### src/rtl/daq_pkg.sv
`default_nettype none
// ============================================================================
// Package : daq_pkg
// Desc    : Shared types for the DAQ sample-capture path.
// Rev     : 1.0 - initial release
// ============================================================================
package daq_pkg;

  localparam int c_DAQ_DW  = 16;
  localparam int c_DAQ_NCH = 8;
  localparam int c_DAQ_CW  = $clog2(c_DAQ_NCH);

  typedef enum logic [1:0] {
    ST_IDLE = 2'd0,
    ST_READ = 2'd1,
    ST_DONE = 2'd2
  } state_t;

  typedef struct packed {
    logic                last;
    logic [c_DAQ_CW-1:0] chan;
    logic [c_DAQ_DW-1:0] data;
  } frame_word_t;

endpackage
`default_nettype wire

### src/rtl/daq_sync_fifo.sv
`default_nettype none
// ============================================================================
// Module : daq_sync_fifo
// Desc   : Single-clock register-array FIFO; a push into a full FIFO is taken
//          only when a pop happens in the same cycle.
// Rev    : 1.0 - initial release
// ============================================================================
module daq_sync_fifo #(
  parameter int DEPTH = 16,
  parameter int WIDTH = 8
) (
  input  logic             clk_i,
  input  logic             reset_n_i,
  input  logic             push_i,
  input  logic [WIDTH-1:0] push_data_i,
  output logic             full_o,
  input  logic             pop_i,
  output logic [WIDTH-1:0] pop_data_o,
  output logic             empty_o
);

  localparam int c_AW = $clog2(DEPTH);

  logic [WIDTH-1:0] r_mem [DEPTH];
  logic [c_AW-1:0]  r_wr_ptr;
  logic [c_AW-1:0]  r_rd_ptr;
  logic [c_AW:0]    r_count;
  logic             w_push;
  logic             w_pop;

  assign empty_o = (r_count == '0);
  assign full_o  = (r_count == (c_AW+1)'(DEPTH));
  assign w_pop   = pop_i && !empty_o;
  assign w_push  = push_i && (!full_o || w_pop);

  always_ff @(posedge clk_i or negedge reset_n_i) begin
    if (!reset_n_i) begin
      r_wr_ptr <= '0;
      r_rd_ptr <= '0;
      r_count  <= '0;
    end else begin
      if (w_push) r_wr_ptr <= r_wr_ptr + c_AW'(1);
      if (w_pop)  r_rd_ptr <= r_rd_ptr + c_AW'(1);
      r_count <= r_count + (c_AW+1)'(w_push) - (c_AW+1)'(w_pop);
    end
  end

  always_ff @(posedge clk_i) begin
    if (w_push) r_mem[r_wr_ptr] <= push_data_i;
  end

  // Storage is not reset, so the head is forced to zero while empty.
  assign pop_data_o = empty_o ? '0 : r_mem[r_rd_ptr];

endmodule
`default_nettype wire

### src/rtl/daq_sample_capture.sv
`default_nettype none
// ============================================================================
// Module : daq_sample_capture
// Desc   : Captures one NCH-channel ADC frame per conversion into a tagged FIFO.
// Rev    : 1.0 - initial release
// ============================================================================
module daq_sample_capture
  import daq_pkg::*;
#(
  parameter int DW     = c_DAQ_DW,
  parameter int NCH    = c_DAQ_NCH,
  parameter int SETTLE = 1,
  parameter int DEPTH  = 16
) (
  input  logic                   clk_i,
  input  logic                   reset_n_i,
  input  logic                   en_i,
  input  logic                   busy_i,
  input  logic                   rdclk_i,
  input  logic [DW-1:0]          data_i,
  output logic                   rd_en_o,
  output logic [DW-1:0]          m_data_o,
  output logic [$clog2(NCH)-1:0] m_chan_o,
  output logic                   m_last_o,
  output logic                   m_valid_o,
  input  logic                   m_ready_i,
  output logic                   frame_done_o,
  output logic                   overflow_o,
  input  logic                   clear_i
);

  localparam int              c_CW        = $clog2(NCH);
  localparam int              c_FW        = 1 + c_CW + DW;
  localparam logic [c_CW-1:0] c_LAST_CHAN = c_CW'(NCH - 1);

  typedef struct packed {
    logic            last;
    logic [c_CW-1:0] chan;
    logic [DW-1:0]   data;
  } word_t;

  state_t          r_state;
  state_t          w_state_nxt;
  logic            r_busy_q;
  logic            r_rdclk_q;
  logic [c_CW-1:0] r_chan;
  logic [1:0]      r_settle_cnt;
  logic            r_settle_act;
  logic            r_overflow;

  logic  w_busy_fall;
  logic  w_edge_take;
  logic  w_sample;
  logic  w_chan_last;
  logic  w_full;
  logic  w_empty;
  logic  w_pop;
  logic  w_drop;
  word_t w_push_word;
  word_t w_head;

  assign w_busy_fall = r_busy_q && !busy_i;
  assign w_edge_take = (r_state == ST_READ) && !r_rdclk_q && rdclk_i && !r_settle_act;
  assign w_chan_last = (r_chan == c_LAST_CHAN);

  // With SETTLE=0 the edge cycle itself is the sample cycle.
  assign w_sample = (r_state == ST_READ) &&
                    ((SETTLE == 0) ? w_edge_take : (r_settle_act && r_settle_cnt == 2'd1));

  assign w_pop  = m_valid_o && m_ready_i;
  assign w_drop = w_sample && w_full && !w_pop;

  always_ff @(posedge clk_i or negedge reset_n_i) begin
    if (!reset_n_i) begin
      r_busy_q  <= 1'b0;
      r_rdclk_q <= 1'b0;
    end else begin
      r_busy_q  <= busy_i;
      r_rdclk_q <= rdclk_i;
    end
  end

  always_ff @(posedge clk_i or negedge reset_n_i) begin
    if (!reset_n_i) begin
      r_settle_cnt <= 2'd0;
      r_settle_act <= 1'b0;
    end else if (r_settle_act) begin
      r_settle_cnt <= r_settle_cnt - 2'd1;
      if (r_settle_cnt == 2'd1) r_settle_act <= 1'b0;
    end else if (w_edge_take && SETTLE != 0) begin
      r_settle_cnt <= 2'(SETTLE);
      r_settle_act <= 1'b1;
    end
  end

  always_ff @(posedge clk_i or negedge reset_n_i) begin
    if (!reset_n_i) r_state <= ST_IDLE;
    else            r_state <= w_state_nxt;
  end

  always_comb begin
    w_state_nxt = r_state;
    case (r_state)
      ST_IDLE: if (w_busy_fall && en_i)       w_state_nxt = ST_READ;
      ST_READ: if (w_sample && w_chan_last)   w_state_nxt = ST_DONE;
      ST_DONE:                                w_state_nxt = ST_IDLE;
      default:                                w_state_nxt = ST_IDLE;
    endcase
  end

  // Channel advances on every sample, dropped or not, to keep frame alignment.
  always_ff @(posedge clk_i or negedge reset_n_i) begin
    if (!reset_n_i) begin
      r_chan <= '0;
    end else if (r_state == ST_IDLE && w_busy_fall && en_i) begin
      r_chan <= '0;
    end else if (w_sample && !w_chan_last) begin
      r_chan <= r_chan + c_CW'(1);
    end
  end

  always_ff @(posedge clk_i or negedge reset_n_i) begin
    if (!reset_n_i)   r_overflow <= 1'b0;
    else if (w_drop)  r_overflow <= 1'b1;
    else if (clear_i) r_overflow <= 1'b0;
  end

  assign w_push_word.last = w_chan_last;
  assign w_push_word.chan = r_chan;
  assign w_push_word.data = data_i;

  daq_sync_fifo #(
    .DEPTH (DEPTH),
    .WIDTH (c_FW)
  ) u_fifo (
    .clk_i       (clk_i),
    .reset_n_i   (reset_n_i),
    .push_i      (w_sample),
    .push_data_i (w_push_word),
    .full_o      (w_full),
    .pop_i       (m_ready_i),
    .pop_data_o  (w_head),
    .empty_o     (w_empty)
  );

  assign rd_en_o      = (r_state == ST_READ);
  assign frame_done_o = (r_state == ST_DONE);
  assign overflow_o   = r_overflow;
  assign m_valid_o    = !w_empty;
  assign m_last_o     = w_head.last;
  assign m_chan_o     = w_head.chan;
  assign m_data_o     = w_head.data;

endmodule
`default_nettype wire

### config.mk
export PLATFORM = asap7
export DESIGN_NAME = daq_sample_capture
export DESIGN_NICKNAME = d
export VERILOG_FILES = /design/src/rtl/daq_pkg.sv /design/src/rtl/daq_sync_fifo.sv /design/src/rtl/daq_sample_capture.sv
export SDC_FILE = /design/constraint.sdc
export NUM_CORES = 1
export LEC_CHECK = 0
export ABC_AREA = 1
export BUFFER_PORTS_ARGS = -buffer_cell BUFx2_ASAP7_75t_R
export CELL_PAD_IN_SITES_DETAIL_PLACEMENT = 1
export CELL_PAD_IN_SITES_GLOBAL_PLACEMENT = 1
export CORE_UTILIZATION = 55
export CORNER = BC
export DETAILED_ROUTE_END_ITERATION = 6
export PLACE_DENSITY_LB_ADDON = 0.25
export SYNTH_ARGS = -nofsm -noshare
export SYNTH_HDL_FRONTEND = slang
export SYNTH_HIERARCHICAL = 1
export SYNTH_MINIMUM_KEEP_SIZE = 0
export SYNTH_SLANG_ARGS = --single-unit
### constraint.sdc
# times in ps, capacitances in fF
create_clock -name clk_i -period 590 [get_ports clk_i]
set_input_delay 118 -clock clk_i [delete_from_list [all_inputs] [get_ports clk_i]]
set_output_delay 118 -clock clk_i [all_outputs]
set_load 3 [all_outputs]
==> results by group, run 1 <==
Clocking
  – CTS max path bufs: 3
  – CTS H-tree depth: 2
  – Hold buffer count at CTS: 0
  – CTS-repair resized insts: 0
  – Skew-Pair Late Insertion Delay: 76 ps
  – Clock tree root driver cell: BUFx4
  – CTS tree: built
  – Post-CTS setup buffers: 0
  – CTS buffer count: 42
  – Sink Count: 344
  – Reg clk slew, reported paths: 12 ps

Timing
  – Slew @ Worst Pin: 238 ps
  – Max-Slew Margin vs Limit: 25.5%
  – Max-slew violation count: 0
  – RSZ-0062 raised after global routing: false
  – Final setup fails: 0
  – Sum Neg Setup Slack: 0 ps
  – Max Clk Rate: 1.94 GHz
  – Tmin final: 514 ps
  – Tcrit/Tclk final: 87.1%
  – Final Skew: 5.02 ps
  – Final hold vios: 0

Run
  – Max Cap Viol: 0

Floorplan
  – Ports: 47
  – Core area: 447 µm²
  – Die footprint: 541 µm²
  – Die extent in y: 23.3 µm
  – Chip Width: 23.3 µm
  – Starting Density: 55.7%
  – Num rows: 78

Power
  – LEAKAGE: 0.137 µW
  – Reg power frac: 35.9%
  – Internal: 3180 µW
  – Final Power: 5300 µW
  – Maximum VDD drop: 6080 µV
  – Switching Fraction: 40.0%
  – Pwr dens: 20,800 nW/µm²
  – Combinational power share: 50.7%
  – Clock share of power: 13.4%
  – Switching power total: 2120 µW

Synth
  – Synth Area per Inst: 0.132 µm²
  – Async S/R FF share, synth: 6.98%
  – Mapped Cells: 1,886
  – Sequential share of the synthesized area: 41.2%
  – Primary FF master, synth: DFFHQNx1
  – YS warnings: 33
  – Mapped Area: 249 µm²
  – Synth unique cells: 35
  – Synth Register Bits: 344

Place
  – I/O Buffers: 46
  – DP Area: 245 µm²
  – Hpwl dp: 3450 µm
  – Final RePlAce weighted congestion: 0.558

Final layout
  – Post-route cell area: 254 µm²
  – Most frequent cells in the layout: AO21x1 (604), OAI21x1 (383), DFFHQNx1 (320), NOR2x1 (155), INVx1 (65)
  – Ant. Diodes: 0
  – Commonest non-fill, non-tap cell in the layout: AO21x1
  – Nets@finish: 1,859
  – Fillers: 3,061
  – Layout cell share with drive strength beyond 1: 11.0%
  – Synthesis-to-finish area growth: 2.32%

Drt
  – M4 wire length: 577 µm
  – Post-route DRC violation count: 0
  – M2 Routed Length: 2300 µm
  – Final ANT Viol Nets: 0
  – Drt first-iter violations: 369
  – Drt first pass iters: 4
  – Routed wl M3: 3100 µm
  – Vias per cell: 8.73
  – Total number of vias: 17,600
  – Total Routed Length: 6060 µm
  – Wirelength per Cell: 3.01 µm

Critical path
  – Data required, critical path: 472 ps
  – CP arrival: 396 ps
  – CP endpoint kind: output pin
  – Crit path max-delay cell type: DFFASRHQNx1
  – Delay of the slowest cell on the worst path: 48 ps
  – Buf+Inv Stages, Crit Path: 3
  – Crit Path Class: reg -> out
  – Critical-path cell list: INVx3, BUFx6f, AO21x1, AO21x1, AO21x1, AO21x1, AOI21x1, BUFx2
  – Crit path launch type: register
  – Crit path max fanout: 58
  – Most used cell, CP: AO21x1
  – Top Family by Delay on Critical Path: buffers and inverters

GRT
  – First-pass GRT wire length: 9210 µm
  – Largest net degree at the start of global routing: 117
  – Vias in the first global route: 16,400
  – Total congestion overflow: 0
  – Gr usage total: 13.6%

Min path
  – Hold Crit Class: reg -> reg

Run status
  – Status: finished clean
[worst paths after layout]
check | startpoint | to | slack (ps) | depth (start not counted)
worst max register to register | r_settle_cnt[0] | u_fifo/r_mem[9][6] | 169 | 8
max in group asynchronous | reset_n_i | r_settle_cnt[0] | 518 | 1
worst max-delay path | u_fifo/r_rd_ptr[1] | m_data_o[10] | 76 | 8
worst min register to register | overflow_o | overflow_o | 40 | 1
min in group asynchronous | reset_n_i | r_busy_q | 52 | 1
worst min-delay path | overflow_o | overflow_o | 40 | 1
[flip-flops by register name (all words and copies together), names as in the netlist]
| signal | flops |
|---|---|
| overflow_o | 1 |
| r_busy_q | 1 |
| r_chan | 3 |
| r_rdclk_q | 1 |
| r_settle_act | 1 |
| r_settle_cnt | 2 |
| r_state | 2 |
| u_fifo/r_count | 5 |
| u_fifo/r_mem | 320 |
| u_fifo/r_rd_ptr | 4 |
| u_fifo/r_wr_ptr | 4 |
[area by class of cell]
class	instances	area, µm²	area share, %
clock buffer	68	9.46	3.72
clock inverter	1	0.117	0.0458
inverter	72	3.41	1.34
multi-input combinational	1278	127	50.0
sequential	344	102	40.2
tap	156	4.55	1.79
tie	24	1.05	0.412
timing repair buffer	73	6.12	2.41
[stage by stage]
step | hold WS, ps | worst slack, ps | utilization (%) | std cells
3_5_place_dp | 40.0 | 169 | 54.8 | 1947
2_1_floorplan | 37.8 | 275 | - | 1908
6_report | 39.9 | 75.8 | 56.9 | 2016
5_1_grt | 35.5 | 72.3 | 56.9 | 2016
3_3_place_gp | 40.0 | 174 | 54.8 | 1947
4_1_cts | 38.5 | 101 | 56.9 | 2016
[Yosys cell counts (3+ instances only)]
cell type | n | share of area (%)
OAI21x1 | 383 | 18
DFFHQNx1 | 320 | 38
DFFASRHQNx1 | 24 | 3.7
AND2x2 | 6 | 0.21
OA21x2 | 4 | 0.16
AOI21x1 | 26 | 1.2
XOR2x2 | 9 | 0.58
NOR2x1 | 158 | 5.6
INVx1 | 67 | 1.2
BUFx2 | 133 | 3.9
AND3x1 | 5 | 0.18
AO21x1 | 604 | 21
NOR3x1 | 3 | 0.19
NAND2x2 | 26 | 1.5
NAND2x1 | 40 | 1.4
BUFx3 | 33 | 1.2
BUFx4f | 20 | 0.94
[layer usage]
metal	part of all wire [%]	track usage [%]
M7	0	0
M6	0	0
M5	1.4	1.64
M4	9.5	2.44
M3	51	29.0
M2	38	32.6
[worst reg2reg max path: stages (launching register included)]
cell and delay, ps:
DFFASRHQNx1 60, NOR3x2 21, NAND2x2 17, INVx5 10, INVx1 11, AOI21x1 29
AND3x2 73, NAND2x1 138, OAI21x1 45
[power by group through the flow]
stage	Combinational, µW	Sequential [µW]	Clock [µW]
final	2680	1900	710
after global placement	2620	1920	0
after CTS	2670	1900	710
after floorplan	2370	1890	0
after detailed placement	2660	1930	0
after global routing	2800	1920	742
[kinds of logic (layout without fill, tap and decap cells)]
logic type | count (synthesis) | in the layout | synth area share (%)
adders and majority gates | 1 | 1 | 0.0821
xor gates and xnor gates | 10 | 10 | 0.645
AOI/OAI and AO/OA | 1020 | 1020 | 40.7
buffers and inverters | 262 | 214 | 7.67
and+or+nand+nor | 247 | 247 | 9.65
other | 2 | 24 | 0.0352
DFF | 344 | 344 | 41.2
(Power assumes the default switching activity.)
==> run 2, diff against run 1 <==
--- a/config.mk
+++ b/config.mk
@@ -5,11 +5,10 @@
 export SDC_FILE = /design/constraint.sdc
 export NUM_CORES = 1
 export LEC_CHECK = 0
-export ABC_AREA = 1
 export BUFFER_PORTS_ARGS = -buffer_cell BUFx2_ASAP7_75t_R
 export CELL_PAD_IN_SITES_DETAIL_PLACEMENT = 1
 export CELL_PAD_IN_SITES_GLOBAL_PLACEMENT = 1
-export CORE_UTILIZATION = 55
+export CORE_UTILIZATION = 54
 export CORNER = BC
 export DETAILED_ROUTE_END_ITERATION = 6
 export PLACE_DENSITY_LB_ADDON = 0.25
==> results by group, run 2 <==
Timing
  – Max-slew violation count: 0 (unchanged)
  – Slew @ Worst Pin: 232 ps (was 238 ps)
  – Max-Slew Margin vs Limit: 27.6% (was 25.5%)
  – Sum Neg Setup Slack: 0 ps (unchanged)
  – Tmin final: 484 ps (was 514 ps)
  – Final Skew: 5.45 ps (was 5.02 ps)
  – Final setup fails: 0 (unchanged)
  – Final hold vios: 0 (unchanged)
  – WHS: 35.1 ps (was 39.9 ps)
  – Tcrit/Tclk final: 82.1% (was 87.1%)
  – Max Clk Rate: 2.06 GHz (was 1.94 GHz)
  – RSZ-0062 raised after global routing: false (unchanged)

Final layout
  – Largest register FFs: 320 (unchanged)
  – Commonest non-fill, non-tap cell in the layout: AO21x1 (unchanged)
  – Top flop regs: u_fifo/r_mem: 320 flops, u_fifo/r_count: 5 flops (unchanged)
  – Fillers: 2,770 (was 3,061)
  – Synthesis-to-finish area growth: 3.41% (was 2.32%)
  – Most frequent cells in the layout: AO21x1 (440), DFFHQNx1 (320), NOR2x1 (287), AND2x2 (129), BUFx2 (61) (was AO21x1 (604), OAI21x1 (383), DFFHQNx1 (320), NOR2x1 (155), INVx1 (65))
  – Final core occ: 56.3% (was 56.9%)
  – Layout cell share with drive strength beyond 1: 23.5% (was 11.0%)
  – Area taken by multi-input logic gates: 108 µm² (was 127 µm²)
  – Ant. Diodes: 0 (unchanged)
  – Nets@finish: 1,677 (was 1,859)
  – Most flops, register: u_fifo/r_mem (unchanged)
  – Reg area: 102 µm² (unchanged)

Power
  – Switching power total: 1500 µW (was 2120 µW)
  – Internal: 3080 µW (was 3180 µW)
  – LEAKAGE: 0.142 µW (was 0.137 µW)
  – Pwr dens: 19,700 nW/µm² (was 20,800 nW/µm²)
  – Combinational power share: 42.4% (was 50.7%)
  – Reg power frac: 42.0% (was 35.9%)
  – Final Power: 4580 µW (was 5300 µW)
  – Maximum VDD drop: 6660 µV (was 6080 µV)
  – Switching Fraction: 32.8% (was 40.0%)
  – Clock share of power: 15.6% (was 13.4%)

Synth
  – Primary FF master, synth: DFFHQNx1 (unchanged)
  – Compound-Gate Fraction of Synth Area: 25.5% (was 40.7%)
  – Count leader, synth: AO21x1 (unchanged)
  – Synth Area per Inst: 0.134 µm² (was 0.132 µm²)
  – Synth top cells by count: AO21x1 (440), DFFHQNx1 (320), NOR2x1 (287), AND2x2 (129), BUFx2 (96) (was AO21x1 (604), OAI21x1 (383), DFFHQNx1 (320), NOR2x1 (158), BUFx2 (133))
  – Area share of the largest cell type after synthesis: 41.6% (was 37.5%)
  – Largest family of logic cells by synthesized area: compound AO/OA/AOI/OAI gates (unchanged)
  – Post-synthesis xor/xnor area fraction: 0.857% (was 0.645%)
  – Synth top area cells: DFFHQNx1 (42%), AO21x1 (17%), NOR2x1 (11%), AND2x2 (5.0%), DFFASRHQNx1 (4.1%) (was DFFHQNx1 (38%), AO21x1 (21%), OAI21x1 (18%), NOR2x1 (5.6%), BUFx2 (3.9%))
  – Synth unique cells: 36 (was 35)
  – Mapped Cells: 1,671 (was 1,886)
  – Async S/R FF share, synth: 6.98% (unchanged)
  – Mapped Area: 224 µm² (was 249 µm²)
  – YS warnings: 33 (unchanged)
  – Simple-gate share of the synthesized area: 21.8% (was 9.65%)
  – Cell taking the most area after synthesis: DFFHQNx1 (unchanged)
  – Synth Register Bits: 344 (unchanged)
  – Post-synthesis adder-cell area fraction: 0.0909% (was 0.0821%)
  – Sequential share of the synthesized area: 45.6% (was 41.2%)

Clocking
  – Post-CTS setup buffers: 0 (unchanged)
  – Hold buffer count at CTS: 0 (unchanged)
  – CTS-repair resized insts: 0 (unchanged)
  – CTS max path bufs: 3 (unchanged)
  – CTS buffer count: 41 (was 42)
  – Clock tree root driver cell: BUFx4 (unchanged)
  – CTS tree: built (unchanged)
  – Reg clk slew, reported paths: 11 ps (was 12 ps)
  – Sink Count: 344 (unchanged)
  – Skew-Pair Late Insertion Delay: 75 ps (was 76 ps)
  – CTS H-tree depth: 2 (unchanged)

Drt
  – M4 wire length: 410 µm (was 577 µm)
  – Total Routed Length: 4830 µm (was 6060 µm)
  – Drt first pass iters: 4 (unchanged)
  – Total number of vias: 14,400 (was 17,600)
  – Drt first-iter violations: 369 (unchanged)
  – Post-route DRC violation count: 0 (unchanged)
  – Wirelength per Cell: 2.64 µm (was 3.01 µm)
  – Routed wl M3: 2450 µm (was 3100 µm)
  – Vias per cell: 7.88 (was 8.73)
  – Final ANT Viol Nets: 0 (unchanged)
  – M2 Routed Length: 1870 µm (was 2300 µm)

Place
  – I/O Buffers: 46 (unchanged)
  – Final RePlAce weighted congestion: 0.545 (was 0.558)
  – Hpwl dp: 2680 µm (was 3450 µm)

Floorplan
  – Starting Density: 54.5% (was 55.7%)
  – Core area: 412 µm² (was 447 µm²)
  – Die footprint: 501 µm² (was 541 µm²)
  – Num rows: 75 (was 78)
  – Chip Width: 22.4 µm (was 23.3 µm)
  – Ports: 47 (unchanged)
  – Die extent in y: 22.4 µm (was 23.3 µm)

GRT
  – Largest net degree at the start of global routing: 163 (was 117)
  – Total congestion overflow: 0 (unchanged)
  – Gr usage total: 11.6% (was 13.6%)
  – First-pass GRT wire length: 7440 µm (was 9210 µm)
  – Vias in the first global route: 13,800 (was 16,400)

Run
  – Max Cap Viol: 0 (unchanged)

Min path
  – Hold Crit Class: reg -> reg (unchanged)

Critical path
  – Crit path max fanout: 162 (was 58)
  – CP arrival: 366 ps (was 396 ps)
  – Data required, critical path: 472 ps (about the same)
  – Register-to-register setup slack: 205 ps (was 169 ps)
  – Crit path max-delay cell type: DFFASRHQNx1 (unchanged)
  – Top Family by Delay on Critical Path: compound AO/OA/AOI/OAI gates (was buffers and inverters)
  – Buf+Inv Stages, Crit Path: 2 (was 3)
  – Crit path launch type: register (unchanged)
  – Delay of the slowest cell on the worst path: 50 ps (was 48 ps)
  – Critical-path cell list: BUFx6f, OR2x2, OA211x2, AO21x1, AO221x1, OAI22x1, BUFx2 (was INVx3, BUFx6f, AO21x1, AO21x1, AO21x1, AO21x1, AOI21x1, BUFx2)
  – CP endpoint kind: output pin (unchanged)
  – Crit Path Class: reg -> out (unchanged)

Run status
  – Status: finished clean (unchanged)
-- run 2: cell types whose count changed after synthesis, sizes merged, moves of 42 or more --
cell / before / now
OAI21: 383 / 23
AO21: 604 / 441
NOR2: 159 / 287
AND2: 6 / 129
BUF: 190 / 144
OR2: 1 / 47
INV: 72 / 29
OA211: 0 / 42
-- run 2: power groups by stage --
stage          registers (µW)  clock network, µW  logic, µW
2_1_floorplan            1910                  0       1730
6_report                 1920                715       1940
3_5_place_dp             1950                  0       1930
3_3_place_gp             1940                  0       1910
4_1_cts                  1920                721       1940
5_1_grt                  1950                750       2020
-- run 2: path summary, 6_finish.rpt --
path                               startpoint                   end  cells past startpoint
min reg2reg                u_fifo/r_mem[7][7]    u_fifo/r_mem[7][7]                      1
max in group asynchronous           reset_n_i     u_fifo/r_count[2]                      1
min                        u_fifo/r_mem[7][7]    u_fifo/r_mem[7][7]                      1
max                        u_fifo/r_rd_ptr[0]           m_data_o[0]                      7
min in group asynchronous           reset_n_i             r_rdclk_q                      1
max reg2reg                   r_settle_cnt[1]  u_fifo/r_mem[15][13]                      9
-- run 2: per-stage QoR --
step | setup slack, ps | std cells | area, µm²
2_1_floorplan | 263 | 1693 | 225
3_3_place_gp | 203 | 1760 | 222
3_5_place_dp | 202 | 1760 | 222
4_1_cts | 120 | 1829 | 232
5_1_grt | 108 | 1829 | 232
6_report | 106 | 1829 | 232
-- run 2: cells by family after synthesis --
| logic type | Yosys count |
|---|---|
| and+or+nand+nor | 549 |
| xor gates and xnor gates | 12 |
| buffers and inverters | 173 |
| other | 2 |
| AOI/OAI and AO/OA | 590 |
| DFF | 344 |
| adders and majority gates | 1 |
-- run 2: layout make-up --
class                           count  share of cell area, %
Clock buffer                       68                   4.19
Clock inverter                      1                 0.0314
Inverter                           29                  0.559
Multi-Input combinational cell   1152                   46.7
Sequential cell                   344                   44.1
Tap cell                          150                   1.88
Tie cell                           24                  0.452
Timing Repair Buffer               61                   2.09
-- run 2: worst register-to-register path, delay by kind of cell (launching register included) --
kind	cells	stage delay, ps
and+or+nand+nor	3	164
buffers and inverters	4	115
DFF	1	55
AOI/OAI and AO/OA	2	42
-- run 2: layer usage --
metal,GRT usage (%),up-vias,share of wire [%]
M7,0,-,0
M4,2.70,77,8.5
M2,26.7,8095,39
M6,0,0,0
M1,-,5600,-
M3,24.8,649,51
M5,1.96,0,1.9
==> run 3, diff against run 2 <==
--- a/config.mk
+++ b/config.mk
@@ -8,7 +8,7 @@
 export BUFFER_PORTS_ARGS = -buffer_cell BUFx2_ASAP7_75t_R
 export CELL_PAD_IN_SITES_DETAIL_PLACEMENT = 1
 export CELL_PAD_IN_SITES_GLOBAL_PLACEMENT = 1
-export CORE_UTILIZATION = 54
+export CORE_UTILIZATION = 51
 export CORNER = BC
 export DETAILED_ROUTE_END_ITERATION = 6
 export PLACE_DENSITY_LB_ADDON = 0.25
==> constraint.sdc (replaced) <==
# times in ps, capacitances in fF
create_clock -name clk_i -period 450 [get_ports clk_i]
set_input_delay 90 -clock clk_i [delete_from_list [all_inputs] [get_ports clk_i]]
set_output_delay 90 -clock clk_i [all_outputs]
set_load 3 [all_outputs]
==> results by group, run 3 (synthesis results as in run 2) <==
GRT
  – Largest net degree at the start of global routing: 163 (unchanged)
  – First-pass GRT wire length: 7450 µm (was 7440 µm)
  – Vias in the first global route: 13,600 (was 13,800)
  – Total congestion overflow: 0 (unchanged)
  – Gr usage total: 11.1% (was 11.6%)

Timing
  – Max-slew violation count: 0 (unchanged)
  – Slew @ Worst Pin: 180 ps (was 232 ps)
  – Final Skew: 5.18 ps (was 5.45 ps)
  – Final setup fails: 0 (unchanged)
  – Sum Neg Setup Slack: 0 ps (unchanged)
  – Max Clk Rate: 2.29 GHz
  – WHS: 14.6 ps (was 35.1 ps)
  – Max-Slew Margin vs Limit: 43.9% (was 27.6%)
  – Tmin final: 436 ps
  – Tcrit/Tclk final: 96.9%
  – Final hold vios: 0 (unchanged)
  – RSZ-0062 raised after global routing: false (unchanged)

Clocking
  – Clock tree root driver cell: BUFx4 (unchanged)
  – Hold buffer count at CTS: 0 (unchanged)
  – CTS-repair resized insts: 0 (unchanged)
  – CTS H-tree depth: 2 (unchanged)
  – CTS buffer count: 41 (unchanged)
  – CTS max path bufs: 3 (unchanged)
  – CTS tree: built (unchanged)
  – Sink Count: 344 (unchanged)
  – Post-CTS setup buffers: 0 (unchanged)
  – Skew-Pair Late Insertion Delay: 75 ps (about the same)
  – Reg clk slew, reported paths: 12 ps (was 11 ps)

Place
  – Hpwl dp: 2700 µm (was 2680 µm)
  – I/O Buffers: 46 (unchanged)
  – DP Area: 223 µm² (was 222 µm²)
  – Final RePlAce weighted congestion: 0.556 (was 0.545)

Drt
  – Total Routed Length: 4890 µm (was 4830 µm)
  – Post-route DRC violation count: 0 (unchanged)
  – Total number of vias: 14,500 (was 14,400)
  – Drt first pass iters: 4 (unchanged)
  – Wirelength per Cell: 2.67 µm (was 2.64 µm)
  – Vias per cell: 7.90 (was 7.88)
  – Final ANT Viol Nets: 0 (unchanged)
  – Drt first-iter violations: 405 (was 369)

Final layout
  – Layout cell share with drive strength beyond 1: 23.4% (was 23.5%)
  – Commonest non-fill, non-tap cell in the layout: AO21x1 (unchanged)
  – Nets@finish: 1,678 (was 1,677)
  – Most flops, register: u_fifo/r_mem (unchanged)
  – Largest register FFs: 320 (unchanged)
  – Ant. Diodes: 0 (unchanged)
  – Most frequent cells in the layout: AO21x1 (440), DFFHQNx1 (320), NOR2x1 (287), AND2x2 (129), BUFx2 (58) (was AO21x1 (440), DFFHQNx1 (320), NOR2x1 (287), AND2x2 (129), BUFx2 (61))
  – Top flop regs: u_fifo/r_mem: 320 flops, u_fifo/r_count: 5 flops (unchanged)
  – Final core occ: 53.4% (was 56.3%)
  – Synthesis-to-finish area growth: 3.66% (was 3.41%)
  – Post-route cell area: 233 µm² (was 232 µm²)

Critical path
  – Crit Path Class: reg -> out (unchanged)
  – Data required, critical path: 360 ps (was 472 ps)
  – Worst R2R Path Depth: 9 (unchanged)
  – CP endpoint kind: output pin (unchanged)
  – Crit path launch type: register (unchanged)
  – Register-to-register setup slack: 104 ps (was 205 ps)
  – Worst r2r src: r_settle_cnt[1] (unchanged)
  – Crit path max fanout: 162 (unchanged)
  – CP arrival: 346 ps (was 366 ps)
  – RR Endpoint: u_fifo/r_mem[15][14] (was u_fifo/r_mem[15][13])

Floorplan
  – Num rows: 77 (was 75)
  – Core area: 436 µm² (was 412 µm²)
  – Ports: 47 (unchanged)
  – Chip Width: 23.0 µm (was 22.4 µm)
  – Die extent in y: 23.0 µm (was 22.4 µm)
  – Starting Density: 51.5% (was 54.5%)
  – Die footprint: 528 µm² (was 501 µm²)

Power
  – Reg power frac: 42.2% (was 42.0%)
  – LEAKAGE: 0.143 µW (was 0.142 µW)
  – Combinational power share: 42.7% (was 42.4%)
  – Switching Fraction: 32.9% (was 32.8%)
  – Switching power total: 1970 µW (was 1500 µW)
  – Maximum VDD drop: 8320 µV (was 6660 µV)
  – Pwr dens: 25,700 nW/µm² (was 19,700 nW/µm²)
  – Internal: 4000 µW (was 3080 µW)
  – Clock share of power: 15.1% (was 15.6%)

Min path
  – Hold Crit Class: in -> reg (was reg -> reg)
  – Hold Path Depth: 1 (unchanged)
  – Hold wc startpoint: busy_i (was u_fifo/r_mem[7][7])
  – WHS Endpoint: r_busy_q (was u_fifo/r_mem[7][7])

Run
  – Max Cap Viol: 0 (unchanged)

Run status
  – Status: finished clean (unchanged)
[run 3: changes by cell type in the layout (fill, tap and decap cells not counted), sizes merged]
cell  previous run  this run
INV             30        31
BUF            129       126
[run 3: power by group through the flow]
stage | logic, µW | registers (µW) | clock network, µW
6_report | 2550 | 2520 | 904
5_1_grt | 2660 | 2550 | 953
4_1_cts | 2540 | 2520 | 914
3_5_place_dp | 2530 | 2550 | 0
3_3_place_gp | 2510 | 2550 | 0
2_1_floorplan | 2270 | 2500 | 0
[run 3: layer usage]
layer / routed length (µm) / GRT usage (%)
M2: 1960 / 25.6
M3: 2440 / 23.6
M4: 382 / 2.63
M5: 99 / 1.90
M6: 0 / 0
M7: 4 / 0
[run 3: worst max path at each step]
stage                   endpoint  slack, ps                from
6_report            m_data_o[12]         14  u_fifo/r_rd_ptr[0]
5_1_grt              m_data_o[5]          9  u_fifo/r_rd_ptr[1]
4_1_cts             m_data_o[12]         25  u_fifo/r_rd_ptr[1]
3_5_place_dp        m_data_o[12]        108  u_fifo/r_rd_ptr[1]
3_3_place_gp        m_data_o[12]        109  u_fifo/r_rd_ptr[1]
2_1_floorplan  u_fifo/r_count[4]        151           m_ready_i
[run 3: layout make-up]
cell class | instances | area (µm²)
repair buffers | 62 | 5.74
clock buffers | 64 | 9.20
tie cells | 24 | 1.05
flip-flops and latches | 344 | 102
well taps | 154 | 4.49
fillers | 2833 | 203
clock inverters | 2 | 0.146
multi-input cells | 1152 | 108
inverters | 29 | 1.30
[run 3: metrics by stage]
step                      setup slack [ps]  cells  power (µW)
after CTS                             25.2   1831        5980
after global routing                  8.63   1831        6160
after global placement                 109   1765        5060
after detailed placement               108   1765        5090
after floorplan                        151   1693        4770
final                                 13.9   1831        5970
[run 3: worst max-delay path, cell delays in order (launching register included)]
cell and delay [ps]:
DFFASRHQNx1 54, BUFx24 35, OR2x2 35, OA211x2 27, AO21x1 16, AO221x1 24
OAI22x1 16, BUFx2 24
